===== config.mk =====
export PLATFORM = asap7
export DESIGN_NAME = uart_rx_frame
export DESIGN_NICKNAME = d
export VERILOG_FILES = /design/src/rtl/uart_rx_frame.sv
export SDC_FILE = /design/constraint.sdc
export NUM_CORES = 1
export LEC_CHECK = 0
export ABC_AREA = 1
export BUFFER_PORTS_ARGS = -buffer_cell BUFx2_ASAP7_75t_R
export CORE_AREA = 1 1 19.2 12.2
export CORNER = TC
export DETAILED_ROUTE_END_ITERATION = 12
export DIE_AREA = 0 0 20.2 13.2
export PLACE_DENSITY = 0.65
export SETUP_SLACK_MARGIN = 50.0
export SLEW_MARGIN = 20
export SYNTH_ARGS = -nofsm -noshare
export SYNTH_HDL_FRONTEND = slang
export SYNTH_SLANG_ARGS = --single-unit

===== constraint.sdc =====
# times in ps, capacitances in fF
create_clock -name clk -period 625 [get_ports clk]
set_clock_uncertainty 5 [all_clocks]
set_input_delay 31.25 -clock clk [delete_from_list [all_inputs] [get_ports clk]]
set_output_delay 31.25 -clock clk [all_outputs]
set_load 2 [all_outputs]

===== src/rtl/uart_rx_frame.sv =====
// Asynchronous serial receiver: start/data/parity/stop framing with a ready flag and error status.
// Optional RX_GLITCH_FILTER_EN adds a 3-sample majority filter on the synchronized line.
`timescale 1ns/1ps
module uart_rx_frame #(
   parameter int CNT_W       = 19,
   parameter int SYNC_STAGES = 2
) (
   input  logic       clk,
   input  logic       reset,
   input  logic       rx,
   input  logic       eight,
   input  logic       pen,
   input  logic       ohel,
   input  logic [3:0] baud,
   input  logic       clr_rdy,
   output logic [7:0] rx_data,
   output logic       rxrdy,
   output logic       perr,
   output logic       ferr,
   output logic       ovf,
   output logic [2:0] fsm_state
);

   typedef enum logic [2:0] {IDLE, START, DATA, PAR, STOP} state_t;

   state_t           state, state_nxt;
   logic [SYNC_STAGES-1:0] sync;
   logic             rx_s, rx_f;
   logic [CNT_W-1:0] cnt, k_l, k_sel, half_m1;
   logic [2:0]       bit_idx;
   logic [7:0]       shreg;
   logic             eight_l, pen_l, ohel_l, par_bit;
   logic             start_det, cnt_clr, shift_en, par_en, done;
   logic             bit_end, last_bit;

   // Line idles high, so the synchronizer resets to 1 to avoid a false start.
   always_ff @(posedge clk or posedge reset) begin
      if (reset) sync <= '1;
      else       sync <= {sync[SYNC_STAGES-2:0], rx};
   end
   assign rx_s = sync[SYNC_STAGES-1];

`ifdef RX_GLITCH_FILTER_EN
   logic [2:0] flt;
   always_ff @(posedge clk or posedge reset) begin
      if (reset) flt <= 3'b111;
      else       flt <= {flt[1:0], rx_s};
   end
   assign rx_f = (flt[0] & flt[1]) | (flt[1] & flt[2]) | (flt[0] & flt[2]);
`else
   assign rx_f = rx_s;
`endif

   always_comb begin
      case (baud)
         4'h0:    k_sel = CNT_W'(333333);
         4'h1:    k_sel = CNT_W'(83333);
         4'h2:    k_sel = CNT_W'(41667);
         4'h3:    k_sel = CNT_W'(20833);
         4'h4:    k_sel = CNT_W'(10417);
         4'h5:    k_sel = CNT_W'(5208);
         4'h6:    k_sel = CNT_W'(2604);
         4'h7:    k_sel = CNT_W'(1736);
         4'h8:    k_sel = CNT_W'(868);
         4'h9:    k_sel = CNT_W'(434);
         4'hA:    k_sel = CNT_W'(217);
         default: k_sel = CNT_W'(109);
      endcase
   end

   assign half_m1  = (k_l >> 1) - 1'b1;
   assign bit_end  = (cnt == k_l - 1'b1);
   assign last_bit = (bit_idx == (eight_l ? 3'd7 : 3'd6));

   always_ff @(posedge clk or posedge reset) begin
      if (reset) state <= IDLE;
      else       state <= state_nxt;
   end

   always_comb begin
      state_nxt = state;
      start_det = 1'b0;
      cnt_clr   = 1'b0;
      shift_en  = 1'b0;
      par_en    = 1'b0;
      done      = 1'b0;
      case (state)
         IDLE:  if (!rx_f) begin start_det = 1'b1; state_nxt = START; end
         START: if (cnt == half_m1) begin
                   cnt_clr   = 1'b1;
                   state_nxt = rx_f ? IDLE : DATA;
                end
         DATA:  if (bit_end) begin
                   cnt_clr  = 1'b1;
                   shift_en = 1'b1;
                   if (last_bit) state_nxt = pen_l ? PAR : STOP;
                end
         PAR:   if (bit_end) begin cnt_clr = 1'b1; par_en = 1'b1; state_nxt = STOP; end
         STOP:  if (bit_end) begin cnt_clr = 1'b1; done = 1'b1; state_nxt = IDLE; end
         default: state_nxt = IDLE;
      endcase
   end

   // Frame format and bit time are frozen at start detect for the whole frame.
   always_ff @(posedge clk or posedge reset) begin
      if (reset) begin
         cnt     <= '0;
         k_l     <= '0;
         bit_idx <= '0;
         shreg   <= '0;
         eight_l <= 1'b0;
         pen_l   <= 1'b0;
         ohel_l  <= 1'b0;
         par_bit <= 1'b0;
      end else begin
         if (start_det || cnt_clr) cnt <= '0;
         else if (state != IDLE)   cnt <= cnt + 1'b1;
         if (start_det) begin
            k_l     <= k_sel;
            eight_l <= eight;
            pen_l   <= pen;
            ohel_l  <= ohel;
            bit_idx <= '0;
            shreg   <= '0;
         end
         if (shift_en) begin
            shreg   <= {rx_f, shreg[7:1]};
            bit_idx <= bit_idx + 1'b1;
         end
         if (par_en) par_bit <= rx_f;
      end
   end

   // A completion coinciding with clr_rdy leaves rxrdy set and ovf clear.
   always_ff @(posedge clk or posedge reset) begin
      if (reset) begin
         rx_data <= '0;
         rxrdy   <= 1'b0;
         perr    <= 1'b0;
         ferr    <= 1'b0;
         ovf     <= 1'b0;
      end else if (done) begin
         rx_data <= eight_l ? shreg : {1'b0, shreg[7:1]};
         perr    <= pen_l & (par_bit != (^shreg ^ ohel_l));
         ferr    <= ~rx_f;
         rxrdy   <= 1'b1;
         ovf     <= clr_rdy ? 1'b0 : (ovf | rxrdy);
      end else if (clr_rdy) begin
         rxrdy <= 1'b0;
         ovf   <= 1'b0;
      end
   end

   assign fsm_state = state;

endmodule


==> results.py, run 1 <==
metrics = {
    "layout": {
        "fin_cells": 834,
        "drive_above_1_share_pct": 27.1,
        "finalInstanceArea_um2": 95.3,
        "insertedDiodeCount": 0,
        "multi_input_area_um2": 54.7,
        "n_fill_cell": 1013,
        "nets": 758,
        "area_growth_pct": 8.09,
        "regArea_um2": 26.2,
    },
    "timing": {
        "setup_tns_ps": 0,
        "worstMarginPinSlew_ps": 160,
        "post-route-min-period_ps": 491,
        "hold_violations": 0,
        "finalCritPeriodShare_pct": 78.6,
        "setup_ws_ps": 134,
        "slew_headroom_pct": 49.9,
        "rsz0062_at_grt": "no",
        "finalSetupViolCount": 0,
        "fmax_mhz": 2040,
        "finalMaxSlewViolations": 0,
    },
    "die": {
        "start_util_pct": 43.9,
        "die_area_um2": 267,
        "die_w_um": 20.2,
        "row_count": 41,
        "coreArea_um2": 201,
        "die_y_um": 13.2,
        "io_pins": 26,
    },
    "placement": {
        "dp_hpwl_um": 1430,
        "portBuffers": 25,
        "dp_slack_ps": 139,
        "dp.cells": 805,
        "place_area_um2": 92.5,
        "gp_congestion": 0.638,
    },
    "setup_path": {
        "path_max_fanout": 15,
        "critPathMaxStageDelay_ps": 105,
        "rr_startpoint": "k_l[1]",
        "cp_top_family": "simple AND/OR/NAND/NOR gates",
        "path_depth": 9,
        "crit_type": "flop to flop",
        "cp_num_buf_inv": 1,
        "path_cells": "NAND2x2 -> NOR2x2 -> NAND3x1 -> XOR2x1 -> OR2x2 -> AND4x1 -> AND3x1 -> BUFx6f -> NOR3x1",
        "crit_arrival_ps": 546,
        "startpoint_type": "flop",
        "critPathCaptureType": "flop",
        "regToRegEndpoint": "cnt[14]",
        "cp_slowest_cell": "DFFASRHQNx1",
        "cp-startpoint": "k_l[1]",
        "reg2reg_slack_ps": 134,
        "worstRegToRegCells": 9,
        "critical_path_required_ps": 679,
    },
    "clocking": {
        "clockBufferDepth": 2,
        "cts_buffers": 9,
        "clock_latency_ps": 67,
        "h-tree-depth": 3,
        "cts_tree": "built",
        "clk_pin_slew_ps": 23,
        "cts_sinks": 69,
        "cts_root_buf": "BUFx4",
        "cts_resized": 0,
    },
    "power": {
        "power.leakage_nw": 68.4,
        "internal_power_uw": 402,
        "irDropWorstVdd_mv": 2.54,
        "power.density_nw_per_um2": 8490,
        "p_seq_share_pct": 23.5,
        "swShare_pct": 50.2,
        "clock_power_share_pct": 12.1,
        "p_switching_uw": 406,
        "power_frac_comb_pct": 64.4,
        "finalPower_uw": 809,
    },
    "detailed_routing": {
        "drtAntennaViolNets": 0,
        "drc": 0,
        "drt_first_pass_iters": 4,
        "first_iter_violations": 174,
        "routed_wl_um": 1760,
        "via_per_inst": 6.94,
        "wire_per_inst_um": 2.11,
        "routed-via-count": 5784,
    },
    "status": {
        "status": "complete, no violations",
    },
    "synth": {
        "synth_cell_types": 39,
        "postSynthAreaPerCell_um2": 0.135,
        "ys_ff_latch": 69,
        "ys_seq_area_share_pct": 29.7,
        "yosysWarnings": 3,
        "synth_area_um2": 88.1,
        "postSynthCellCount": 653,
    },
    "global_routing": {
        "first_global_vias": 5154,
        "grt_usage_pct": 8.21,
        "grt_pass1_wl_um": 2760,
        "overflow": 0,
        "grt_max_degree": 36,
    },
    "job": {
        "max_cap_violations": 0,
    },
    "worst_hold_path": {
        "hold_class": "input port to flop",
        "min_to": "k_l[2]",
        "min_delay_path_depth": 3,
        "worstHoldStart": "baud[3]",
    },
}
==> metal layers <==
| layer | wire, µm | GRT usage [%] | vias up |
|---|---|---|---|
| M7 | 0 | 0 | - |
| M6 | 0 | 0 | 0 |
| M5 | 21 | 1.32 | 0 |
| M4 | 201 | 2.66 | 28 |
| M3 | 705 | 13.0 | 348 |
| M2 | 834 | 23.7 | 3227 |
| M1 | - | - | 2181 |
==> cell families after synthesis <==
family	synth area share [%]
XOR/XNOR	13.5
flip-flops	29.7
AO/OA/AOI/OAI	14.6
buffers and inverters	8.17
other	0.0496
AND/OR/NAND/NOR	33.9
==> worst min-delay path: stages <==
cell     delay, ps
BUFx2           22
OA21x2          27
AOI22x1          9
==> placed cells by master, fill, tap and decap left out, drive strengths merged, types with 8 or more instances in the layout <==
cell,Yosys,routed
AND2,19,19
AND3,19,19
AO21,39,39
AOI21,18,18
BUF,26,53
DFFASRHQN,69,69
INV,92,96
NAND2,93,93
NAND3,23,23
NOR2,72,72
NOR3,25,25
OA21,11,11
OAI21,35,35
OR3,8,8
TIEHI,1,69
XNOR2,19,19
XOR2,55,55
==> power by group through the flow <==
stage / sequential (mW) / clock (mW) / combinational, mW
6_report: 0.190 / 0.0978 / 0.521
5_1_grt: 0.193 / 0.104 / 0.544
4_1_cts: 0.190 / 0.0994 / 0.520
3_5_place_dp: 0.192 / 0 / 0.518
3_3_place_gp: 0.192 / 0 / 0.516
2_1_floorplan: 0.159 / 0 / 0.516
==> cell type report <==
class	count	area share [%]
timing repair buffer	41	3.25
tie	69	3.17
clock buffer	12	1.55
multi-input combinational	465	57.4
tap	82	2.51
sequential	69	27.5
inverter	92	4.26
clock inverter	4	0.367
==> sequential cells by signal, indices dropped and copies added (netlist names) <==
signal	cells
par_bit	1
k_l	18
fsm_state	3
eight_l	1
rxrdy	1
ohel_l	1
shreg	8
ovf	1
bit_idx	3
cnt	19
ferr	1
perr	1
rx_data	8
pen_l	1
sync	2
==> worst max-delay path by stage <==
stage               end  slack [ps]
2_1_floorplan  shreg[0]         229
3_3_place_gp    cnt[13]         144
3_5_place_dp    cnt[13]         139
4_1_cts         cnt[14]         138
5_1_grt         cnt[15]         114
6_report        cnt[14]         134
==> Yosys cell counts (all sizes together) <==
cell	number	area (µm²)
AND2	19	1.66
AND3	19	1.66
AND4	3	0.306
AO21	39	3.50
AO22	2	0.262
AO221	3	0.437
AO32	4	0.467
AOI21	18	2.10
AOI22	2	0.292
BUF	26	3.16
DFFASRHQN	69	26.2
INV	92	4.04
NAND2	93	8.84
NAND3	23	3.69
NOR2	72	6.77
NOR3	25	5.32
OA21	11	1.12
OA211	3	0.350
OAI21	35	4.08
OAI22	2	0.292
OR2	5	0.437
OR3	8	0.700
OR4	4	0.408
OR5	1	0.117
TIEHI	1	0.0437
XNOR2	19	3.06
XOR2	55	8.85
==> stage by stage <==
stage | utilization [%] | hold slack [ps]
4_1_cts | 47.4 | 1.89
6_report | 47.4 | 3.54
2_1_floorplan | - | 15.9
5_1_grt | 47.4 | 2.56
3_3_place_gp | 46.0 | 31.9
3_5_place_dp | 46.0 | 32.0
==> repair_timing <==
action                                 4_1_cts  5_1_grt
setup buffers                                0        0
endpoints found under the hold margin       42        0
hold buffers                                13        0
No activity file was read; power rests on OpenSTA's default activity.
==> inputs of run 2 (changes only) <==
==> constraint.sdc (replaced) <==
# times in ps, capacitances in fF
create_clock -name clk -period 465 [get_ports clk]
set_clock_uncertainty 5 [all_clocks]
set_input_delay 23.25 -clock clk [delete_from_list [all_inputs] [get_ports clk]]
set_output_delay 23.25 -clock clk [all_outputs]
set_load 2 [all_outputs]
==> results.py, run 2 (synthesized netlist as in run 1, its figures left out) <==
metrics = {
    "timing": {
        "post-route-min-period_ps": 407,
        "hold_slack_ps": -3.98,
        "finalSetupViolCount": 0,
        "slew_headroom_pct": 40.9,
        "finalCritPeriodShare_pct": 87.6,
        "setup_tns_ps": 0,
        "finalMaxSlewViolations": 0,
        "rsz0062_at_grt": "yes",
        "hold_violations": 3,
        "fmax_mhz": 2450,
        "worstMarginPinSlew_ps": 189,
    },
    "die": {
        "die_w_um": 20.2,
        "start_util_pct": 43.9,
        "die_y_um": 13.2,
        "die_area_um2": 267,
        "coreArea_um2": 201,
        "io_pins": 26,
        "row_count": 41,
    },
    "placement": {
        "gp_congestion": 0.609,
        "place_area_um2": 94.0,
        "portBuffers": 25,
        "dp.cells": 822,
        "dp_hpwl_um": 1470,
    },
    "layout": {
        "largest_register_ffs": 19,
        "fin_cells": 894,
        "insertedDiodeCount": 0,
        "top_register": "cnt",
        "final_cell_mix": "INVx1 (89), NAND2x1 (80), DFFASRHQNx1 (69), TIEHIx1 (69), NOR2x1 (64)",
        "final_common_cell": "INVx1",
        "reg_top3": "cnt x19, k_l x18",
        "finalInstanceArea_um2": 102,
        "area_growth_pct": 15.4,
        "drive_above_1_share_pct": 33.1,
        "nets": 818,
    },
    "detailed_routing": {
        "wire_per_inst_um": 2.13,
        "drc": 0,
        "drtAntennaViolNets": 0,
        "drt_first_pass_iters": 3,
        "wl_m2_um": 883,
        "routed_wl_um": 1910,
        "first_iter_violations": 162,
        "routed-via-count": 6226,
        "via_per_inst": 6.96,
        "route.m4.wl_um": 226,
        "route.m3.wl_um": 776,
    },
    "clocking": {
        "cts_tree": "built",
        "clock_latency_ps": 67,
        "cts_buffers": 9,
        "cts_root_buf": "BUFx4",
        "clockBufferDepth": 2,
        "h-tree-depth": 3,
        "cts_sinks": 69,
        "clk_pin_slew_ps": 27,
    },
    "power": {
        "finalPower_mw": 1.18,
        "power.density_nw_per_um2": 11600,
        "power.leakage_nw": 78.2,
        "irDropWorstVdd_mv": 3.90,
    },
    "setup_path": {
        "cp-startpoint": "k_l[6]",
        "crit_type": "flop to flop",
        "critical_path_required_ps": 507,
        "path_cells": "BUFx3 -> NAND2x1 -> NOR2x1 -> NAND2x2 -> NOR2x1 -> NAND2x1 -> AOI22x1 -> NAND3x1 -> NOR2x1 -> NAND2x1 -> OAI21x1 -> BUFx10 -> NOR3x1",
        "cp_slowest_cell": "DFFASRHQNx1",
        "reg2reg_slack_ps": 58,
        "rr_startpoint": "k_l[6]",
        "endpoint": "cnt[9]",
        "critPathCaptureType": "flop",
        "path_max_fanout": 19,
        "worstRegToRegCells": 13,
        "critPathMaxStageDelay_ps": 72,
        "regToRegEndpoint": "cnt[9]",
        "crit_arrival_ps": 449,
        "startpoint_type": "flop",
    },
    "global_routing": {
        "grt_usage_pct": 8.59,
        "overflow": 0,
        "grt_pass1_wl_um": 2900,
        "first_global_vias": 5348,
        "grt_max_degree": 38,
    },
    "status": {
        "violations": "hold timing",
        "status": "finished, violations left",
    },
    "job": {
        "max_cap_violations": 0,
    },
    "worst_hold_path": {
        "hold_class": "input port to async pin",
    },
}
[run 2: changes by cell type in the layout (fill, tap and decap cells not counted), moves of 2 or more]
cell     delta
NAND3x1     -2
BUFx6f      +6
BUFx2       +7
NAND3x2     +2
NAND2x2     +4
AO21x2      +2
BUFx8       -2
BUFx3      +40
[run 2: how the worst min path moves through the flow]
| stage | startpoint | end | cells past startpoint |
|---|---|---|---|
| finish | reset | cnt[3] | 3 |
| floorplan | rx | sync[0] | 0 |
| CTS | reset | cnt[3] | 3 |
| global placement | rx | sync[0] | 1 |
| global route | ohel | ohel_l | 4 |
| detailed placement | rx | sync[0] | 1 |
[run 2: layout make-up]
| type | count | area, µm² |
|---|---|---|
| Clock buffer | 10 | 0.991 |
| Clock inverter | 6 | 0.773 |
| Fill cell | 1024 | 99.2 |
| Inverter | 92 | 4.07 |
| Multi-Input combinational cell | 471 | 56.0 |
| Sequential cell | 69 | 26.2 |
| Tap cell | 82 | 2.39 |
| Tie cell | 69 | 3.02 |
| Timing Repair Buffer | 95 | 8.31 |
[run 2: stage by stage]
step	setup slack (ps)	util [%]
2_1_floorplan	68.9	-
3_3_place_gp	30.5	46.8
3_5_place_dp	26.2	46.8
4_1_cts	44.9	49.2
5_1_grt	44.3	50.6
6_report	57.6	50.6
[run 2: metal layers]
layer,part of all wire [%],track usage [%],up-vias
M1,-,-,2308
M2,46,24.8,3516
M3,41,13.9,377
M4,12,2.57,25
M5,0.94,1.17,0
M6,0,0,0
M7,0,0,-
[run 2: repair_timing]
| action | in CTS | in global routing |
|---|---|---|
| pin swaps | 3 | 12 |
| setup buffers | 12 | 19 |
| hold buffers | 19 | 0 |
| endpoints found under the setup margin | 41 | 46 |
| resized for setup | 5 | 13 |
| cloned | 2 | 4 |
| endpoints found under the hold margin | 48 | 0 |
[run 2: report_power, final]
group / switching (mW) / internal, mW
logic: 0.472 / 0.372
clock network: 0.0739 / 0.0441
registers: 0.0436 / 0.174
[run 2: critical path: cells and delay by family (launching register included)]
kind / cells / cell delay, ps
and+or+nand+nor: 9 / 195
AOI/OAI and AO/OA: 2 / 32
buffers and inverters: 2 / 65
DFF: 1 / 72
==> inputs of run 3 (changes only) <==
--- a/config.mk
+++ b/config.mk
@@ -7,11 +7,11 @@
 export LEC_CHECK = 0
 export ABC_AREA = 1
 export BUFFER_PORTS_ARGS = -buffer_cell BUFx2_ASAP7_75t_R
-export CORE_AREA = 1 1 19.2 12.2
+export CORE_AREA = 1 1 16.4 10.5
 export CORNER = TC
 export DETAILED_ROUTE_END_ITERATION = 12
-export DIE_AREA = 0 0 20.2 13.2
-export PLACE_DENSITY = 0.65
+export DIE_AREA = 0 0 17.4 11.5
+export PLACE_DENSITY = 0.84
 export SETUP_SLACK_MARGIN = 50.0
 export SLEW_MARGIN = 20
 export SYNTH_ARGS = -nofsm -noshare
==> results.py, run 3 (synthesized netlist as in run 1, its figures left out) <==
metrics = {
    "die": {
        "die_y_um": 11.5,
        "die_area_um2": 200,
        "row_count": 34,
        "start_util_pct": 62.6,
        "io_pins": 26,
        "coreArea_um2": 141,
        "die_w_um": 17.4,
    },
    "global_routing": {
        "grtUsagem4_pct": 4.50,
        "overflow": 0,
        "grt_usage_pct": 10.9,
        "grtUsagem3_pct": 19.4,
        "first_global_vias": 5390,
        "m2_usage_pct": 28.6,
        "grt_pass1_wl_um": 2780,
        "grt_max_degree": 52,
        "grt.busiest_layer": "M2",
    },
    "timing": {
        "worstMarginPinSlew_ps": 93.2,
        "slew_headroom_pct": 70.9,
        "setup_ws_ps": 56.7,
        "hold_slack_ps": 1.98,
        "rsz0062_at_grt": "yes",
        "hold_violations": 0,
        "setup_tns_ps": 0,
        "finalSetupViolCount": 0,
        "finalCritPeriodShare_pct": 87.8,
        "finalMaxSlewViolations": 0,
        "post-route-min-period_ps": 408,
        "fmax_mhz": 2450,
    },
    "power": {
        "power_frac_comb_pct": 70.3,
        "swShare_pct": 48.2,
        "clock_power_share_pct": 11.3,
        "power.density_nw_per_um2": 11800,
        "internal_power_uw": 617,
        "p_switching_uw": 574,
        "finalPower_mw": 1.19,
        "power.leakage_nw": 78.8,
        "irDropWorstVdd_mv": 6.22,
        "p_seq_share_pct": 18.4,
    },
    "setup_path": {
        "cp_slowest_cell": "DFFASRHQNx1",
        "path_cells": "BUFx3 -> NAND2x2 -> NOR2x2 -> NAND2x1 -> NAND3x1 -> NAND2x1 -> NOR2x1 -> NAND3x1 -> NOR2x1 -> NAND2x1 -> OAI21x1 -> BUFx6f -> BUFx4f -> NOR3x1",
        "path_depth": 14,
        "startpoint_type": "flop",
        "critPathMaxStageDelay_ps": 70,
        "cp_top_family": "simple AND/OR/NAND/NOR gates",
        "worstRegToRegCells": 14,
        "path_max_fanout": 6,
        "crit_arrival_ps": 447,
        "cp_num_buf_inv": 3,
        "critPathCaptureType": "flop",
        "path_common_cell": "NAND2x1",
        "crit_type": "flop to flop",
        "reg2reg_slack_ps": 57,
        "critical_path_required_ps": 504,
    },
    "layout": {
        "nets": 817,
        "n_fill_cell": 637,
        "largest_register_ffs": 19,
        "final_cell_mix": "INVx1 (90), NAND2x1 (81), DFFASRHQNx1 (69), TIEHIx1 (69), NOR2x1 (63)",
        "reg_top3": "cnt x19, k_l x18",
        "top_register": "cnt",
        "insertedDiodeCount": 0,
        "final_common_cell": "INVx1",
        "drive_above_1_share_pct": 32.7,
        "area_growth_pct": 15.0,
    },
    "clocking": {
        "clock_latency_ps": 64,
        "cts_sinks": 69,
        "cts_buffers": 9,
        "clk_pin_slew_ps": 24,
        "h-tree-depth": 3,
        "clockBufferDepth": 2,
        "cts_root_buf": "BUFx4",
        "cts_tree": "built",
    },
    "placement": {
        "portBuffers": 25,
        "dp_hpwl_um": 1420,
        "gp_congestion": 0.650,
        "dp_slack_ps": 23.4,
    },
    "detailed_routing": {
        "via_per_inst": 7.12,
        "first_iter_violations": 106,
        "routed-via-count": 6255,
        "routed_wl_um": 1870,
        "drc": 0,
        "wire_per_inst_um": 2.12,
        "drt_first_pass_iters": 4,
        "drtAntennaViolNets": 0,
    },
    "worst_hold_path": {
        "min_delay_path_depth": 3,
        "hold_class": "input port to flop",
    },
    "job": {
        "max_cap_violations": 0,
    },
    "status": {
        "status": "complete, no violations",
    },
}
-- run 3: changes by cell type in the layout (fill, tap and decap cells not counted), moves of 2 or more --
| cell | change |
|---|---|
| BUFx2 | -2 |
| NAND3x2 | -2 |
| BUFx10 | +2 |
| BUFx16f | +2 |
| BUFx4f | +2 |
| NAND3x1 | +2 |
-- run 3: what timing repair did --
action / in CTS / in global routing
endpoints found under the hold margin: 12 / 14
setup buffers: 8 / 24
gates cloned: 3 / 2
pin swaps: 3 / 10
hold buffers: 14 / 3
setup endpoints to repair: 42 / 43
resized for setup: 6 / 8
-- run 3: worst paths after layout --
check / to / startpoint
max reg2reg: cnt[8] / k_l[1]
max: cnt[8] / k_l[1]
min: k_l[12] / baud[2]
min in group asynchronous: ohel_l / reset
max in group asynchronous: cnt[8] / reset
min reg2reg: sync[1] / sync[0]
-- run 3: area by class of cell --
type	count	area, µm²	share of cell area (%)
Sequential cell	69	26.2	25.8
Tie cell	69	3.02	2.98
Tap cell	68	1.98	1.96
Clock buffer	13	1.60	1.58
Multi-Input combinational cell	469	55.4	54.7
Timing Repair Buffer	96	8.78	8.66
Clock inverter	3	0.292	0.288
Inverter	92	4.05	4.00
-- run 3: stage by stage --
| stage | area (µm²) | util [%] | cells |
|---|---|---|---|
| after floorplan | 91.1 | - | 721 |
| after global placement | 93.5 | 66.4 | 807 |
| after detailed placement | 93.5 | 66.4 | 807 |
| after CTS | 97.8 | 69.4 | 848 |
| after global routing | 101 | 72.0 | 879 |
| final | 101 | 72.0 | 879 |
-- run 3: worst min-delay path: cells and delay by family --
family	cells	cell delay [ps]
simple gates	1	12
compound gates	1	25
buf+inv	1	26
-- run 3: routing by layer --
| metal | up-vias | wire length, µm |
|---|---|---|
| M1 | 2305 | - |
| M2 | 3358 | 694 |
| M3 | 556 | 848 |
| M4 | 32 | 302 |
| M5 | 4 | 19 |
| M6 | 0 | 0 |
| M7 | - | 0 |
-- run 3: power groups by stage --
stage / combinational (mW) / sequential [mW] / clock, mW
floorplan: 0.693 / 0.214 / 0
global placement: 0.740 / 0.230 / 0
detailed placement: 0.749 / 0.231 / 0
CTS: 0.780 / 0.219 / 0.134
global route: 0.866 / 0.222 / 0.139
finish: 0.838 / 0.220 / 0.134
